$ cat src/rtl/writeback_stage_pkg.sv
// writeback_stage_pkg: shared FSM states, load-size encodings and the MEM/WB register layout.
package writeback_stage_pkg;
    localparam int WB_XLEN = 64;
    localparam int WB_REG_ADDR_W = 5;

    typedef enum logic [1:0] {IDLE, WRITE, RELEASE} wb_state_e;

    localparam logic [2:0] SIZE_B = 3'b000;
    localparam logic [2:0] SIZE_H = 3'b001;
    localparam logic [2:0] SIZE_W = 3'b010;
    localparam logic [2:0] SIZE_D = 3'b011;

    typedef struct packed {
        logic [WB_XLEN-1:0]       loaded_data;
        logic [WB_XLEN-1:0]       alu_data;
        logic [WB_REG_ADDR_W-1:0] rd;
        logic                     reg_write;
        logic                     mem_to_reg;
        logic [2:0]               data_size;
        logic                     load_unsigned;
    } mem_wb_struct;
endpackage

$ cat src/rtl/writeback_stage_load_extender.sv
// load_extender: aligns, truncates and sign/zero-extends a load field out of a raw doubleword.
module load_extender
    import writeback_stage_pkg::*;
#(
    parameter int XLEN = WB_XLEN
) (
    input  logic [XLEN-1:0] data,
    input  logic [2:0]      offset,
    input  logic [2:0]      size,
    input  logic            load_unsigned,
    output logic [XLEN-1:0] result
);
    logic            is_d;
    logic [2:0]      off;
    logic [XLEN-1:0] sh;
    logic            sx;
    always_comb begin
        is_d = size[2] || size == SIZE_D;
        // Misaligned low offset bits are dropped so the field starts on a size boundary
        off = is_d ? 3'd0 : size == SIZE_W ? {offset[2], 2'b00} : size == SIZE_H ? {offset[2:1], 1'b0} : offset;
        sh = data >> {off, 3'b000};
        sx = ~load_unsigned;
        result = is_d ? sh :
                 size == SIZE_W ? {{(XLEN-32){sx & sh[31]}}, sh[31:0]} :
                 size == SIZE_H ? {{(XLEN-16){sx & sh[15]}}, sh[15:0]} :
                                  {{(XLEN-8){sx & sh[7]}}, sh[7:0]};
    end
endmodule

$ cat src/rtl/writeback_stage.sv
// writeback_stage: MEM/WB capture, result select and single-cycle register-file write with retire counter.
// Optional macro WB_BYPASS_EN adds decode-stage forwarding outputs mirroring the WRITE-cycle write.
module writeback_stage
    import writeback_stage_pkg::*;
#(
    parameter int XLEN = WB_XLEN,
    parameter int REG_ADDR_W = WB_REG_ADDR_W
) (
    input  logic                  clk,
    input  logic                  reset,
    input  logic                  memory_done,
    input  logic [XLEN-1:0]       loaded_data_in,
    input  logic [XLEN-1:0]       alu_data_in,
    input  logic [REG_ADDR_W-1:0] rd_in,
    input  logic                  reg_write_in,
    input  logic                  mem_to_reg_in,
    input  logic [2:0]            data_size_in,
    input  logic                  load_unsigned_in,
    output logic                  mem_wb_pipeline_valid,
    output logic                  rf_write_enable,
    output logic [REG_ADDR_W-1:0] rf_write_addr,
    output logic [XLEN-1:0]       rf_write_data,
`ifdef WB_BYPASS_EN
    output logic                  bypass_valid,
    output logic [REG_ADDR_W-1:0] bypass_addr,
    output logic [XLEN-1:0]       bypass_data,
`endif
    output logic                  wb_done,
    output logic [63:0]           retired_count
);
    wb_state_e       state;
    mem_wb_struct    mw;
    logic [XLEN-1:0] load_ext;

    load_extender #(.XLEN(XLEN)) u_ext (
        .data          (mw.loaded_data),
        .offset        (mw.alu_data[2:0]),
        .size          (mw.data_size),
        .load_unsigned (mw.load_unsigned),
        .result        (load_ext)
    );

    assign rf_write_addr = mw.rd;
    assign rf_write_data = mw.mem_to_reg ? load_ext : mw.alu_data;

`ifdef WB_BYPASS_EN
    assign bypass_valid = rf_write_enable;
    assign bypass_addr  = state == WRITE ? mw.rd : '0;
    assign bypass_data  = state == WRITE ? rf_write_data : '0;
`endif

    always_ff @(posedge clk) begin
        if (reset) begin
            state                 <= IDLE;
            mw                    <= '0;
            mem_wb_pipeline_valid <= 1'b0;
            rf_write_enable       <= 1'b0;
            wb_done               <= 1'b0;
            retired_count         <= '0;
        end else begin
            case (state)
                IDLE: if (memory_done) begin
                    mw <= '{loaded_data: loaded_data_in, alu_data: alu_data_in, rd: rd_in,
                            reg_write: reg_write_in, mem_to_reg: mem_to_reg_in,
                            data_size: data_size_in, load_unsigned: load_unsigned_in};
                    mem_wb_pipeline_valid <= 1'b1;
                    rf_write_enable       <= reg_write_in && rd_in != '0;
                    wb_done               <= 1'b1;
                    state                 <= WRITE;
                end
                WRITE: begin
                    rf_write_enable <= 1'b0;
                    wb_done         <= 1'b0;
                    retired_count   <= retired_count + 64'd1;
                    state           <= RELEASE;
                end
                RELEASE: if (!memory_done) begin
                    mem_wb_pipeline_valid <= 1'b0;
                    state                 <= IDLE;
                end
                default: state <= IDLE;
            endcase
        end
    end
endmodule

$ cat config.mk
export PLATFORM = asap7
export DESIGN_NAME = writeback_stage
export DESIGN_NICKNAME = d
export VERILOG_FILES = /design/src/rtl/writeback_stage_pkg.sv /design/src/rtl/writeback_stage_load_extender.sv /design/src/rtl/writeback_stage.sv
export SDC_FILE = /design/constraint.sdc
export NUM_CORES = 1
export LEC_CHECK = 0
export ABC_AREA = 1
export BUFFER_PORTS_ARGS = -buffer_cell BUFx3_ASAP7_75t_R
export CORE_MARGIN = 1
export CORE_UTILIZATION = 58
export CORNER = TC
export CTS_CLUSTER_DIAMETER = 40
export CTS_CLUSTER_SIZE = 24
export DETAILED_ROUTE_END_ITERATION = 16
export GPL_ROUTABILITY_DRIVEN = 0
export PLACE_DENSITY = 0.93
export SLEW_MARGIN = 20
export SYNTH_ARGS = -nofsm -noshare
export SYNTH_HDL_FRONTEND = slang
export SYNTH_SLANG_ARGS = --single-unit
$ cat constraint.sdc
# times in ps, capacitances in fF
create_clock -name clk -period 440 [get_ports clk]
set_input_delay 44 -clock clk [delete_from_list [all_inputs] [get_ports clk]]
set_output_delay 44 -clock clk [all_outputs]
set_load 0.5 [all_outputs]
== Yosys cells after proc, flatten, opt, wreduce, memory -nomap -nowiden ==
Cells that the tools add are included.

* Register bits after elaboration: 207
* Output and inout bits: 136
* Logic and storage cells: 50

* $add $sub $neg: 1
* Equality and inequality tests: 7
* Shifts and indexed selects: 1
* Multiplexer cells: 16
* Bitwise logic cells: 4
* Reduce and logical (&&, ||, !) cells: 10

{| class="wikitable"
|+ Operator list
! kind !! count
|-
| two-way mux 64 bit || 4
|-
| adder 64 x 1 -> 64 bit (second input constant) || 1
|-
| >> shifter 64 x 6 -> 64 bit || 1
|-
| equality test 3 x 2 -> 1 bit (second input constant) || 2
|-
| two-way mux 2 bit || 3
|-
| one-hot mux 1 bit (2 select lines) || 3
|-
| one-hot mux 2 bit (3 select lines) || 1
|-
| AND reduction 2 bit || 3
|-
| nonzero test 5 bit || 1
|-
| two-way mux 1 bit || 4
|-
| inequality test 2 bit (second input constant) || 2
|-
| nonzero test 2 bit || 2
|-
| bitwise AND 1 bit || 3
|-
| equality test 3 x 1 -> 1 bit (second input constant) || 1
|-
| two-way mux 3 bit || 1
|-
| AND reduction 3 bit || 1
|-
| equality test 2 x 1 -> 1 bit (second input constant) || 1
|-
| equality test 2 bit (second input constant) || 1
|-
| zero test 2 bit || 1
|-
| logical AND 1 bit || 1
|-
| logical OR 1 bit || 1
|-
| inverter 1 bit || 1
|}

== Longest topological paths before layout ==
Gate-level depths: netlist of the first run.

* Depth in word-level cells: 10
* Depth in mapped cells: 13
* Depth with buffers taken out: 10

== Hierarchy ==
From an unflattened synthesis of the first run, not the netlist that was laid out.

* Cell total of the unflattened synthesis: 1799
* Area total of the unflattened synthesis: 206.803 um^2

{| class="wikitable"
|+ Modules (own cells, without submodules)
! module !! instances !! cells each !! area an instance (um^2)
|-
| writeback_stage || 1 || 1341 || 162.654
|-
| load_extender || 1 || 458 || 44.148
|}

== Worst setup path before layout of the first run ==
OpenSTA, ideal clock, no wires.

* Path kind: reg2out
* Start point: reg mw[1] in the netlist's numbering
* End point: out rf_write_data[43]
* Arrival: 322.3 ps
* Data required time: 396.0 ps
* Setup slack: 73.7 ps
* Stages on the path, launching flop included: 14
* Path buffers: 3
* Cells stage by stage: DFFHQNx1 INVx2 NOR2x2 NAND2x1 BUFx6f NOR2x1 OAI21x1 AOI21x1 OAI21x1 OAI21x1 NOR2x2 BUFx6f BUFx12f AOI21x1

* Cells in the longest elaborated chain, start to end: 10
* Elaborated cells between the ends (all ways): 15
* Classes of those cells: 3 x eq/ne; 1 x shift; 7 x mux; 3 x bitwise; 1 x reduce/logical

{| class="wikitable"
|+ RTL lines
! item !! line !! text
|-
| start, declared || writeback_stage.sv:32 || <nowiki>mem_wb_struct mw;</nowiki>
|-
| start signal, assigned || writeback_stage.sv:63 || <nowiki>mw <= '{loaded_data: loaded_data_in, alu_data: alu_data_in, rd: rd_in,</nowiki>
|-
| equality test 3 x 1 -> 1 bit || writeback_stage_load_extender.sv:20, writeback_stage_load_extender.sv:25 ||
|-
| two-way mux 1 bit || writeback_stage_load_extender.sv:20 || <nowiki>off = is_d ? 3'd0 : size == SIZE_W ? {offset[2], 2'b00} : size == SIZE_H ? {offset[2:1], 1'b0} : offset;</nowiki>
|-
| two-way mux 2 bit || writeback_stage_load_extender.sv:20 ||
|-
| two-way mux 3 bit || writeback_stage_load_extender.sv:20 ||
|-
| >> shifter 64 x 6 -> 64 bit || writeback_stage_load_extender.sv:21 || <nowiki>sh = data >> {off, 3'b000};</nowiki>
|-
| bitwise AND 1 bit (on tied branches) || writeback_stage_load_extender.sv:26, writeback_stage_load_extender.sv:25 ||
|-
| two-way mux 64 bit || writeback_stage_load_extender.sv:25 || <nowiki>size == SIZE_H ? {{(XLEN-16){sx & sh[15]}}, sh[15:0]} :</nowiki>
|-
| two-way mux 64 bit || writeback_stage_load_extender.sv:24 || <nowiki>size == SIZE_W ? {{(XLEN-32){sx & sh[31]}}, sh[31:0]} :</nowiki>
|-
| two-way mux 64 bit (*) || writeback_stage_load_extender.sv:23 || <nowiki>result = is_d ? sh :</nowiki>
|-
| two-way mux 64 bit (*) || writeback_stage.sv:44 || <nowiki>assign rf_write_data = mw.mem_to_reg ? load_ext : mw.alu_data;</nowiki>
|-
| end, declared || writeback_stage.sv:22 || <nowiki>output logic [XLEN-1:0] rf_write_data,</nowiki>
|}

Mark *: on every way between the ends. The rest lies on a longest branch, timed or not.

== Worst setup path in the final report of the first run ==
* Start point: reg mw[3] in the netlist's numbering
* End point: out rf_write_data[25]

The elaborated chain is that of the path after synthesis.

==> metrics.md, run 1 <==
| Metric | Value |
|---|---|
| Status | finished with violations |
| Failing checks | max-slew violations, negative setup slack |
| Worst path slowest cell | DFFHQNx1 |
| R2R depth | 5 |
| FF+latch count, synth | 207 |
| CTS tree | done |
| Min Tclk post-route | 495 ps |
| Setup CP Type | reg2out |
| Syn. warnings | 1 |
| Clock slew at reported path FFs | 28 ps |
| Total power | 1460 uW |
| Final core occ | 0.710 |
| Power Density | 6030 nW/um2 |
| Register area share after synthesis | 0.302 |
| Largest family of logic cells by synthesized area | simple AND/OR/NAND/NOR gates |
| Routed wl M3 | 2900 um |
| Die H | 20.6 um |
| Worst Hold Class | in2reg |
| Via count | 18300 |
| Nets@finish | 2245 |
| Rel. slew slack | -0.0377 |
| Adder-cell share of the synthesized area | 0 |
| I/O pin cnt | ~280 |
| Mapped Area | 200 um2 |
| Synthesized Nets | 1906 |
| FF-to-FF setup slack | 72 ps |
| CP Data Required Time | 396 ps |
| Port buffer count | 277 |
| Distinct cells, synth | 31 |
| Capturing point of the worst reg2reg path | mw[38]$_SDFFE_PP0P_ |
| M4 WL | 1030 um |
| Final worst clock skew | 4.65 ps |
| Final instance area | 241 um2 |
| TritonCTS Buffers | 12 |
| Hold Startpoint | alu_data_in[51] |
| Largest net degree at the start of global routing | 151 |
| Leakage | 0.228 uW |
| Clock sink count | ~210 |
| Crit path max fanout | 9 |
| Worst setup startpoint | mw[3]$_SDFFE_PP0P_ |
| Post-synthesis compound-gate area fraction | 0.288 |
| Clock buffer depth | 3 |
| Crit-path cells | BUFx3 > NAND2x2 > BUFx3 > NOR3x2 > OAI21x1 > AOI21x1 > OAI21x1 > NOR3x1 > NOR2x2 > BUFx6f > BUFx6f > AOI21x1 > BUFx3 |
| Worst slew pin tran | 332 ps |
| Final period util | 1.12 |
| Clock Tree Root | BUFx4 |
| RSZ-0062 raised after global routing | true |
| Core footprint | 340 um2 |
| Routed wire length | 6050 um |
| Max cap viols | 0 |
| Critical Path End Type | output port |
| Slowest stage delay, CP | around 65 ps |
| Clk Latency, worst-skew pair | about 91 ps |
| Worst r2r src | state[0]$_SDFFE_PP0P_ |
| Share of layout cells above drive strength 1 | 0.396 |
| Final setup violation count | 63 |
| 1st-pass router iterations | 4 |
| Grt ovf | 0 |
| Crit-path most repeated cell | BUFx3 |
| Fin. max-slew vios | 26 |
| Drt via density | 8.14 |
| IR drop worst, VDD | a little under 3 mV |
| Std-Cell Rows | 68 |
| Hold Crit Depth | 3 |
| Routed length on M2 | around 1800 um |
| Drt initial violations | 654 |
| Initial Utilization | 0.588 |
| Avg Cell Area, Syn | 0.113 um2 |
| Fmax | 2.02 GHz |
| Gr usage total | 0.162 |
| WL per Instance | ~2.7 um |
| Setup ws final | -55.0 ps |
| Crit start category | flip-flop |
| Post-synthesis xor/xnor area fraction | 0 |
| Die W | 20.6 um |
| Die area | 423 um2 |
| Crit path DAT | 451 ps |
| Mapped Cells | 1764 |
| Vias in the first global route | 16300 |
| Routed Antenna Nets | 0 |
| Htree depth | 1 |
| Placed inst area | 221 um2 |
| Residual DRC count | 0 |
| # diodes | 0 |
| P&R area growth vs syn | 20.7% |
| Hold EP | mw[62]$_SDFFE_PP0P_ |
| Global-route wire length before repair | 8840 um |
| Simple-gate share of the synthesized area | 0.305 |
| Final hold vios | 0 |
| Hpwl dp | 4070 um |
| Dpl ws | approximately 25 ps |
how the worst max path moves through the flow:
stage	end	slack [ps]	cells after the start
floorplan	rf_write_data[43]	74	13
global placement	rf_write_data[35]	35	12
detailed placement	rf_write_data[57]	25	11
CTS	rf_write_data[57]	-31	13
global route	rf_write_data[25]	-63	13
finish	rf_write_data[25]	-55	13
where the power goes:
part	total (uW)	internal, uW	leakage (uW)	switching [uW]
Combinational	548	270	0.178	278
Clock	280	102	0.00319	178
Sequential	629	599	0.0464	29.6
Total	1460	971	0.228	486
critical path: cells and delay by family, from the launching register on:
kind                   cells  cell delay (ps)
AND/OR/NAND/NOR            4               84
AO/OA/AOI/OAI              4               75
flip-flops                 1               65
buffers and inverters      5              128
repair_timing:
action	4_1_cts	5_1_grt
resized for setup	90	27
pin swaps	46	23
cloned	17	0
hold endpoints to repair	52	45
hold buffers	44	45
setup endpoints to repair	63	63
setup buffers	45	7
registers in the layout, indices dropped and copies added, names as in the netlist:
name	flops
mem_wb_pipeline_valid	1
wb_done	1
mw	133
state	2
retired_count	64
rf_write_enable	1
rf_write_addr	5
stage by stage:
step | setup TNS [ps] | hold slack [ps] | instances
after floorplan | 0 | 62.6 | 1764
after global routing | -3318 | -1.13 | 2243
final | -2798 | 1.02 | 2243
after detailed placement | 0 | 66.1 | 2070
after CTS | -1567 | 0.0529 | 2194
after global placement | 0 | 64.5 | 2070
synth_stat cells, drive strengths merged:
master	n	area (um2)
AO21	74	6.47
INV	235	10.4
AOI22	7	1.02
AND4	11	1.12
NAND3	13	2.08
NAND2	131	11.6
NOR3	9	1.44
AOI211	2	0.350
BUF	135	10.5
OR5	1	0.117
AO32	1	0.117
OAI21	70	8.16
AND5	2	0.233
AOI21	156	18.2
OAI22	5	0.729
OA211	148	17.3
OR3	155	13.6
AND3	48	4.20
OA21	53	5.41
NOR2	173	15.3
AND2	109	9.54
OR4	18	1.84
OR2	1	0.0875
DFFHQN	207	60.4
area by class of cell:
class                           count  area [um2]
Multi-Input combinational cell   1187         121
Fill cell                        1427        98.6
Sequential cell                   207        60.4
Timing Repair Buffer              460        43.3
Inverter                          235        10.5
Tap cell                          136        3.97
Clock buffer                       17        2.35
Clock inverter                      1       0.350
cells in the final DEF, fill, tap and decap left out, types with 2 or more instances in the layout:
| master | n |
|---|---|
| NAND2x2 | 15 |
| OA211x2 | 148 |
| NOR3x2 | 3 |
| BUFx4f | 3 |
| AND2x2 | 108 |
| NOR2x2 | 13 |
| NAND3x1 | 13 |
| BUFx4 | 3 |
| NOR2x1 | 160 |
| AND3x1 | 48 |
| INVx3 | 4 |
| OAI22x1 | 5 |
| BUFx8 | 10 |
| AO21x1 | 70 |
| NAND2x1 | 116 |
| AO21x2 | 4 |
| BUFx12f | 14 |
| AOI211x1 | 2 |
| OR4x1 | 18 |
| AND4x1 | 11 |
| AOI21x1 | 156 |
| INVx2 | 6 |
| INVx1 | 225 |
| AND5x1 | 2 |
| OAI21x1 | 70 |
| BUFx2 | 93 |
| BUFx3 | 330 |
| BUFx6f | 19 |
| DFFHQNx1 | 206 |
| NOR3x1 | 6 |
| BUFx10 | 4 |
| OA21x2 | 53 |
| AOI22x1 | 7 |
| OR3x1 | 155 |
routing by layer:
| layer | track usage | share of wire | up-vias |
|---|---|---|---|
| M7 | 0 | 0 | - |
| M1 | - | - | 6572 |
| M5 | 0.0575 | 0.055 | 10 |
| M6 | 0 | 0.00066 | 0 |
| M2 | 0.343 | 0.29 | 9440 |
| M4 | 0.0645 | 0.17 | 333 |
| M3 | 0.323 | 0.48 | 1899 |
kinds of logic after synthesis:
| group | Yosys count |
|---|---|
| and+or+nand+nor | 671 |
| DFF | 207 |
| AOI/OAI and AO/OA | 516 |
| buffers and inverters | 370 |
Power figures use the tool's default switching activity.
==> inputs of run 2 (changes only) <==
--- a/config.mk
+++ b/config.mk
@@ -14,7 +14,7 @@
 export CTS_CLUSTER_SIZE = 24
 export DETAILED_ROUTE_END_ITERATION = 16
 export GPL_ROUTABILITY_DRIVEN = 0
-export PLACE_DENSITY = 0.93
+export PLACE_DENSITY_LB_ADDON = 0.08
 export SLEW_MARGIN = 20
 export SYNTH_ARGS = -nofsm -noshare
 export SYNTH_HDL_FRONTEND = slang
==> run 2 against run 1 <==
The run ends with negative setup slack unresolved. Fmax increased by 2.6%. Combinational power decreased by 7.3%. Critical path depth decreased by 1. Sequential power about the same. Final cell count decreased by 0.13%. Cell area decreased by 1.5%. Clock power decreased by 1%. Worst hold slack improved by 0.61 ps. Utilization decreased by 1.1 points. Non-clock buffer count decreased by 2. First-iteration DRC count decreased by 25%. Flip-flop and latch count unchanged. Largest power group unchanged.
==> metrics.md, run 2 (synthesis results as in run 1) <==
| Metric | Value |
|---|---|
| Fin. max-slew vios | 0 |
| Initial Utilization | 0.588 |
| Sw frac | 0.326 |
| Crit path max fanout | 7 |
| Crit path DAT | 438 ps |
| Vias in the first global route | 15600 |
| Port buffer count | between 200 and 300 |
| Grt ovf | 0 |
| Final hold vios | 0 |
| Residual DRC count | 0 |
| I/O pin cnt | ~280 |
| Htree depth | 1 |
| Clock buffer depth | 3 |
| Commonest cells after routing, fill and taps aside | BUFx3 (311), INVx1 (227), DFFHQNx1 (206) |
| Hpwl dp | 4000 um |
| Switching power | about 460 uW |
| Core footprint | 340 um2 |
| Min Tclk post-route | 482 ps |
| P&R area growth vs syn | 18.8% |
| Failing checks | negative setup slack |
| Setup CP Type | reg2out |
| Commonest non-fill, non-tap cell in the layout | BUFx3 |
| Slowest stage delay, CP | about 60 ps |
| Worst slew pin tran | 218 ps |
| Clock slew at reported path FFs | 26 ps |
| Fmax | 2.07 GHz |
| Drt initial violations | 490 |
| Combinational share of power | 0.360 |
| Max cap viols | 0 |
| TritonCTS Buffers | 12 |
| Routed length on M2 | 1790 um |
| Final period util | 1.10 |
| Sequential cell area | between 60 and 70 um2 |
| Final worst clock skew | 7.44 ps |
| IR drop worst, VDD | 2.62 mV |
| Cell Count, Final, Fillers Out | 2240 |
| Drt via density | between 7 and 8 |
| WL per Instance | 2.37 um |
| Critical Path End Type | output port |
| Area of the multi-input gates | 119 um2 |
| # diodes | 0 |
| Final setup violation count | 63 |
| Hold Startpoint | loaded_data_in[62] |
| Clock share of power | 0.195 |
| Gr usage total | 0.146 |
| Die area | between 400 and 500 um2 |
| Leakage | 0.219 uW |
| M4 WL | 528 um |
| Routed wl M3 | 2750 um |
| Share of layout cells above drive strength 1 | 0.384 |
| R2R depth | 10 |
| Cell Int Power | roughly 950 uW |
| Dpl ws | about 18 ps |
| Hold EP | mw[137]$_SDFFE_PP0P_ |
| Largest register FFs | 133 |
| Die H | 20.6 um |
| Crit-path cells | BUFx3 > AND2x4 > NAND2x2 > BUFx6f > OR3x1 > AOI21x1 > OAI21x1 > OAI21x1 > NOR2x2 > BUFx6f > AOI21x1 > BUFx3 |
| Via count | 16800 |
| FF-to-FF setup slack | 77 ps |
| Filler Cells Inserted | 1838 |
| Die W | 20.6 um |
| Placed cells | 2072 |
| Crit start category | flip-flop |
| Hold slack | 1.64 ps |
| Nets@finish | 2243 |
| Std-Cell Rows | 68 |
| Biggest register | mw |
| Setup ws final | -42.3 ps |
| Final core occ | 0.699 |
| Capturing point of the worst reg2reg path | retired_count[39]$_SDFFE_PP0P_ |
| Routed Antenna Nets | 0 |
| Sequential power share | 0.445 |
| Worst path slowest cell | DFFHQNx1 |
| Power Density | 5930 nW/um2 |
| Global-route wire length before repair | 8100 um |
| Largest net degree at the start of global routing | roughly 150 |
| Clock sink count | 207 |
| Rel. slew slack | 0.318 |
| 1st-pass router iterations | 4 |
| Worst Hold Class | in2reg |
| RSZ-0062 raised after global routing | true |
| Routed wire length | 5300 um |
| CP Data Required Time | just under 400 ps |
| Worst r2r src | state[1]$_SDFFE_PP0P_ |
| Clock Tree Root | BUFx4 |
| Status | finished with violations |
| Hold Crit Depth | 3 |
| CTS tree | done |
| Clk Latency, worst-skew pair | approximately 91 ps |
| Top Metal Used | M5 |
-- run 2: worst max-delay path by stage --
stage / start / endpoint / slack, ps / cells past startpoint
after global placement: mw[1]$_SDFFE_PP0P_ / rf_write_data[57] / 27 / 11
final: mw[3]$_SDFFE_PP0P_ / rf_write_data[38] / -42 / 12
after global routing: mw[3]$_SDFFE_PP0P_ / rf_write_data[38] / -60 / 12
after floorplan: mw[1]$_SDFFE_PP0P_ / rf_write_data[43] / 74 / 13
after detailed placement: mw[1]$_SDFFE_PP0P_ / rf_write_data[59] / 18 / 11
after CTS: mw[3]$_SDFFE_PP0P_ / rf_write_data[36] / -37 / 12
-- run 2: layout make-up --
cell class,count,area share
clock inverter,1,0.00147
multi-input combinational,1187,0.501
timing repair buffer,458,0.173
sequential,207,0.254
tap,136,0.0167
clock buffer,16,0.00957
inverter,235,0.0440
-- run 2: what timing repair did --
| action | 4_1_cts | 5_1_grt |
|---|---|---|
| gates cloned | 5 | 0 |
| hold buffers | 96 | 22 |
| hold endpoints to repair | 96 | 22 |
| setup endpoints to repair | 64 | 63 |
| setup buffers | 17 | 11 |
| pin swaps | 13 | 9 |
| gates resized for setup | 38 | 11 |
-- run 2: per-layer routing --
metal	track usage	up-vias
M7	0	-
M6	0	0
M4	0.0318	206
M2	0.315	8972
M5	0.0417	0
M1	-	6569
M3	0.319	1102
-- run 2: worst max-delay path, delay by kind of cell, from the launching register on --
family / cells / cell delay (ps)
simple gates: 4 / 110
buf+inv: 4 / 101
compound gates: 4 / 71
flops: 1 / 60
-- run 2: metrics by stage --
step | power, uW | setup TNS (ps) | instance area [um2]
after floorplan | 999 | 0 | 200
after global placement | 1110 | 0 | 221
after detailed placement | 1110 | 0 | 221
after CTS | 1400 | -1860 | 235
after global routing | 1450 | -3205 | 238
final | 1410 | -2074 | 238
-- run 2: power by group through the flow --
stage               clock network, uW  registers (uW)  logic (uW)
floorplan                           0             644         355
global placement                    0             650         458
detailed placement                  0             650         460
CTS                               276             627         495
global route                      289             629         527
finish                            276             627         508
==> inputs of run 3 (changes only) <==
--- a/config.mk
+++ b/config.mk
@@ -18,4 +18,6 @@
 export SLEW_MARGIN = 20
 export SYNTH_ARGS = -nofsm -noshare
 export SYNTH_HDL_FRONTEND = slang
+export SYNTH_HIERARCHICAL = 1
+export SYNTH_MINIMUM_KEEP_SIZE = 0
 export SYNTH_SLANG_ARGS = --single-unit
==> run 3 against run 2 <==
The run still ends with negative setup slack unresolved. Largest cell class unchanged. Sequential power decreased by 2%. Routed wire length increased by 4.3%. Critical path depth up 3. Count of clock-buffer cells in the layout shrank 3. Cell area grew 8.9%. Worst hold slack better by 2.1 ps. Combinational power is 6.5% higher. Utilization rose by 3.8 points. Clock power shrank 2%. Non-clock buffer count up 179. Largest power group unchanged.
==> metrics.md, run 3 <==
| Metric | Value |
|---|---|
| Status | finished with violations |
| Failing checks | negative setup slack |
| Core footprint | 351 um2 |
| Clock buffer depth | 3 |
| Die area | 436 um2 |
| I/O pin cnt | 278 |
| RSZ-0062 raised after global routing | true |
| IR drop worst, VDD | around 2.3 mV |
| Fmax | 2.00 GHz |
| Avg Cell Area, Syn | 0.115 um2 |
| Worst r2r src | state[1]$_SDFFE_PP0P_ |
| Mapped Area | 207 um2 |
| Register area share after synthesis | 0.292 |
| Drt initial violations | 357 |
| Die H | 20.9 um |
| Rel. slew slack | 0.264 |
| Mapped Cells | around 1800 |
| Share of layout cells above drive strength 1 | 0.460 |
| Min Tclk post-route | 500 ps |
| Final setup violation count | 63 |
| Sequential cell area | 60.4 um2 |
| # diodes | 0 |
| Clock sink count | 207 |
| Distinct cells, synth | 37 |
| Setup ws final | -59.9 ps |
| FF-to-FF setup slack | about 90 ps |
| Post-synth top area share | 0.292 |
| Area contributors post-synth | DFFHQNx1 (29%), NOR2x1 (9.7%), OA21x2 (9.6%) |
| WL per Instance | about 2.2 um |
| Max cap viols | 0 |
| Final core occ | 0.737 |
| Residual DRC count | 0 |
| Via count | 17600 |
| Commonest cells after routing, fill and taps aside | BUFx3 (315), BUFx2 (290), NOR2x1 (227) |
| Htree depth | 1 |
| Largest area contributor in the netlist | DFFHQNx1 |
| Worst Hold Class | in2reg |
| Worst setup startpoint | mw[3]$_SDFFE_PP0P_ |
| TritonCTS Buffers | 12 |
| Crit path max fanout | 9 |
| Die W | about 21 um |
| Top FF cell, synth | DFFHQNx1 |
| Std-Cell Rows | 69 |
| Clock Tree Root | BUFx4 |
| P&R area growth vs syn | 25.2% |
| Dpl ws | 20.4 ps |
| Biggest register | mw |
| Capturing point of the worst reg2reg path | mw[110]$_SDFFE_PP0P_ |
| Gr usage total | 0.148 |
| Post-synth top cells | NOR2x1 (230), INVx1 (208), DFFHQNx1 (207) |
| Final period util | 1.14 |
| Clk Latency, worst-skew pair | 93 ps |
| Leakage | between 0.2 and 0.25 uW |
| Crit start category | flip-flop |
| Commonest non-fill, non-tap cell in the layout | BUFx3 |
| Crit path to | rf_write_data[63] |
| FF+latch count, synth | 207 |
| Filler Cells Inserted | 1932 |
| Count leader, synth | NOR2x1 |
| Nets@finish | 2472 |
| Final worst clock skew | approximately 6.9 ps |
| Clock slew at reported path FFs | 29 ps |
| Grt ovf | 0 |
| R2R depth | 4 |
| CTS tree | done |
| CP Data Required Time | about 400 ps |
| Vias in the first global route | 16400 |
| Routed Antenna Nets | 0 |
| Syn. warnings | 33 |
| Fraction of registers with async set/reset | 0 |
| Synthesized Nets | 1941 |
| Largest net degree at the start of global routing | 133 |
| Crit path DAT | 456 ps |
| Fin. max-slew vios | 0 |
| Port buffer count | around 280 |
| 1st-pass router iterations | 4 |
| Area of the multi-input gates | 127 um2 |
| Final hold vios | 0 |
| Drt via density | 7.13 |
| Setup CP Type | reg2out |
| Largest register FFs | 133 |
| Global-route wire length before repair | 8290 um |
| Initial Utilization | 0.589 |
| Power Density | 5520 nW/um2 |
| Hpwl dp | just over 4000 um |
| Critical Path End Type | output port |
| Worst slew pin tran | 236 ps |
| Routed wire length | 5530 um |
==> run 3: logic make-up after synthesis <==
kind of cell    count (synthesis)  synth area share
simple gates                  691             0.330
compound gates                561             0.283
buf+inv                       340            0.0960
flops                         207             0.292
==> run 3: how the worst min path moves through the flow <==
stage / start / endpoint / slack (ps) / cells past startpoint
final: loaded_data_in[13] / mw[88]$_SDFFE_PP0P_ / 4 / 4
after global routing: loaded_data_in[20] / mw[95]$_SDFFE_PP0P_ / -0.8 / 4
after CTS: reg_write_in / rf_write_enable$_SDFFE_PP0P_ / 2 / 4
after detailed placement: retired_count[6]$_SDFFE_PP0P_ / retired_count[6]$_SDFFE_PP0P_ / 63 / 1
after global placement: retired_count[46]$_SDFFE_PP0P_ / retired_count[46]$_SDFFE_PP0P_ / 64 / 1
after floorplan: load_unsigned_in / mw[0]$_SDFFE_PP0P_ / 55 / 1
==> run 3: timing repair <==
action / CTS / global route
endpoints found under the setup margin: 63 / 63
cloned: 3 / 5
pin swaps: 5 / 20
hold buffers: 279 / 11
gates resized for setup: 45 / 45
setup buffers: 17 / 17
endpoints found under the hold margin: 142 / 11
==> run 3: report_power, final <==
| group | switching [uW] | internal (uW) |
|---|---|---|
| Combinational | 263 | 278 |
| Clock | 177 | 93.1 |
| Sequential | 19.9 | 597 |
==> run 3: layout make-up <==
| type | count | share of cell area |
|---|---|---|
| clock buffer | 13 | 0.00794 |
| timing repair inverter | 1 | 0.000451 |
| sequential | 207 | 0.233 |
| timing repair buffer | 637 | 0.211 |
| multi-input combinational | 1252 | 0.491 |
| inverter | 219 | 0.0398 |
| clock inverter | 1 | 0.00135 |
| tap | 138 | 0.0155 |
==> run 3: stage by stage <==
step                cell area [um2]  instances  total power (uW)  setup TNS [ps]  hold WS, ps
detailed placement              228       2122              1090               0         63.4
floorplan                       207       1799               994               0         54.8
global placement                228       2122              1090               0         64.1
finish                          259       2468              1430           -3182         3.76
CTS                             254       2435              1400           -2630         1.69
global route                    259       2468              1460           -4007       -0.794
==> run 3: per-layer routing <==
layer / routed length, um / track usage
M5: 264 / 0.0405
M7: 0 / 0
M3: 2950 / 0.338
M2: 1790 / 0.298
M6: 0 / 0
M4: 523 / 0.0334
==> run 3: worst max-delay path: stages (launching register included) <==
cell      delay [ps]
DFFHQNx1          57
INVx2             17
NOR2x2            28
INVx4             19
NOR2x2            17
NOR2x1            18
NAND2x1           25
AOI21x1           19
OAI21x1           19
OAI21x1           17
AOI21x1           17
BUFx6f            26
BUFx12f           27
NAND2x1           10
AO21x1            21
BUFx3             18
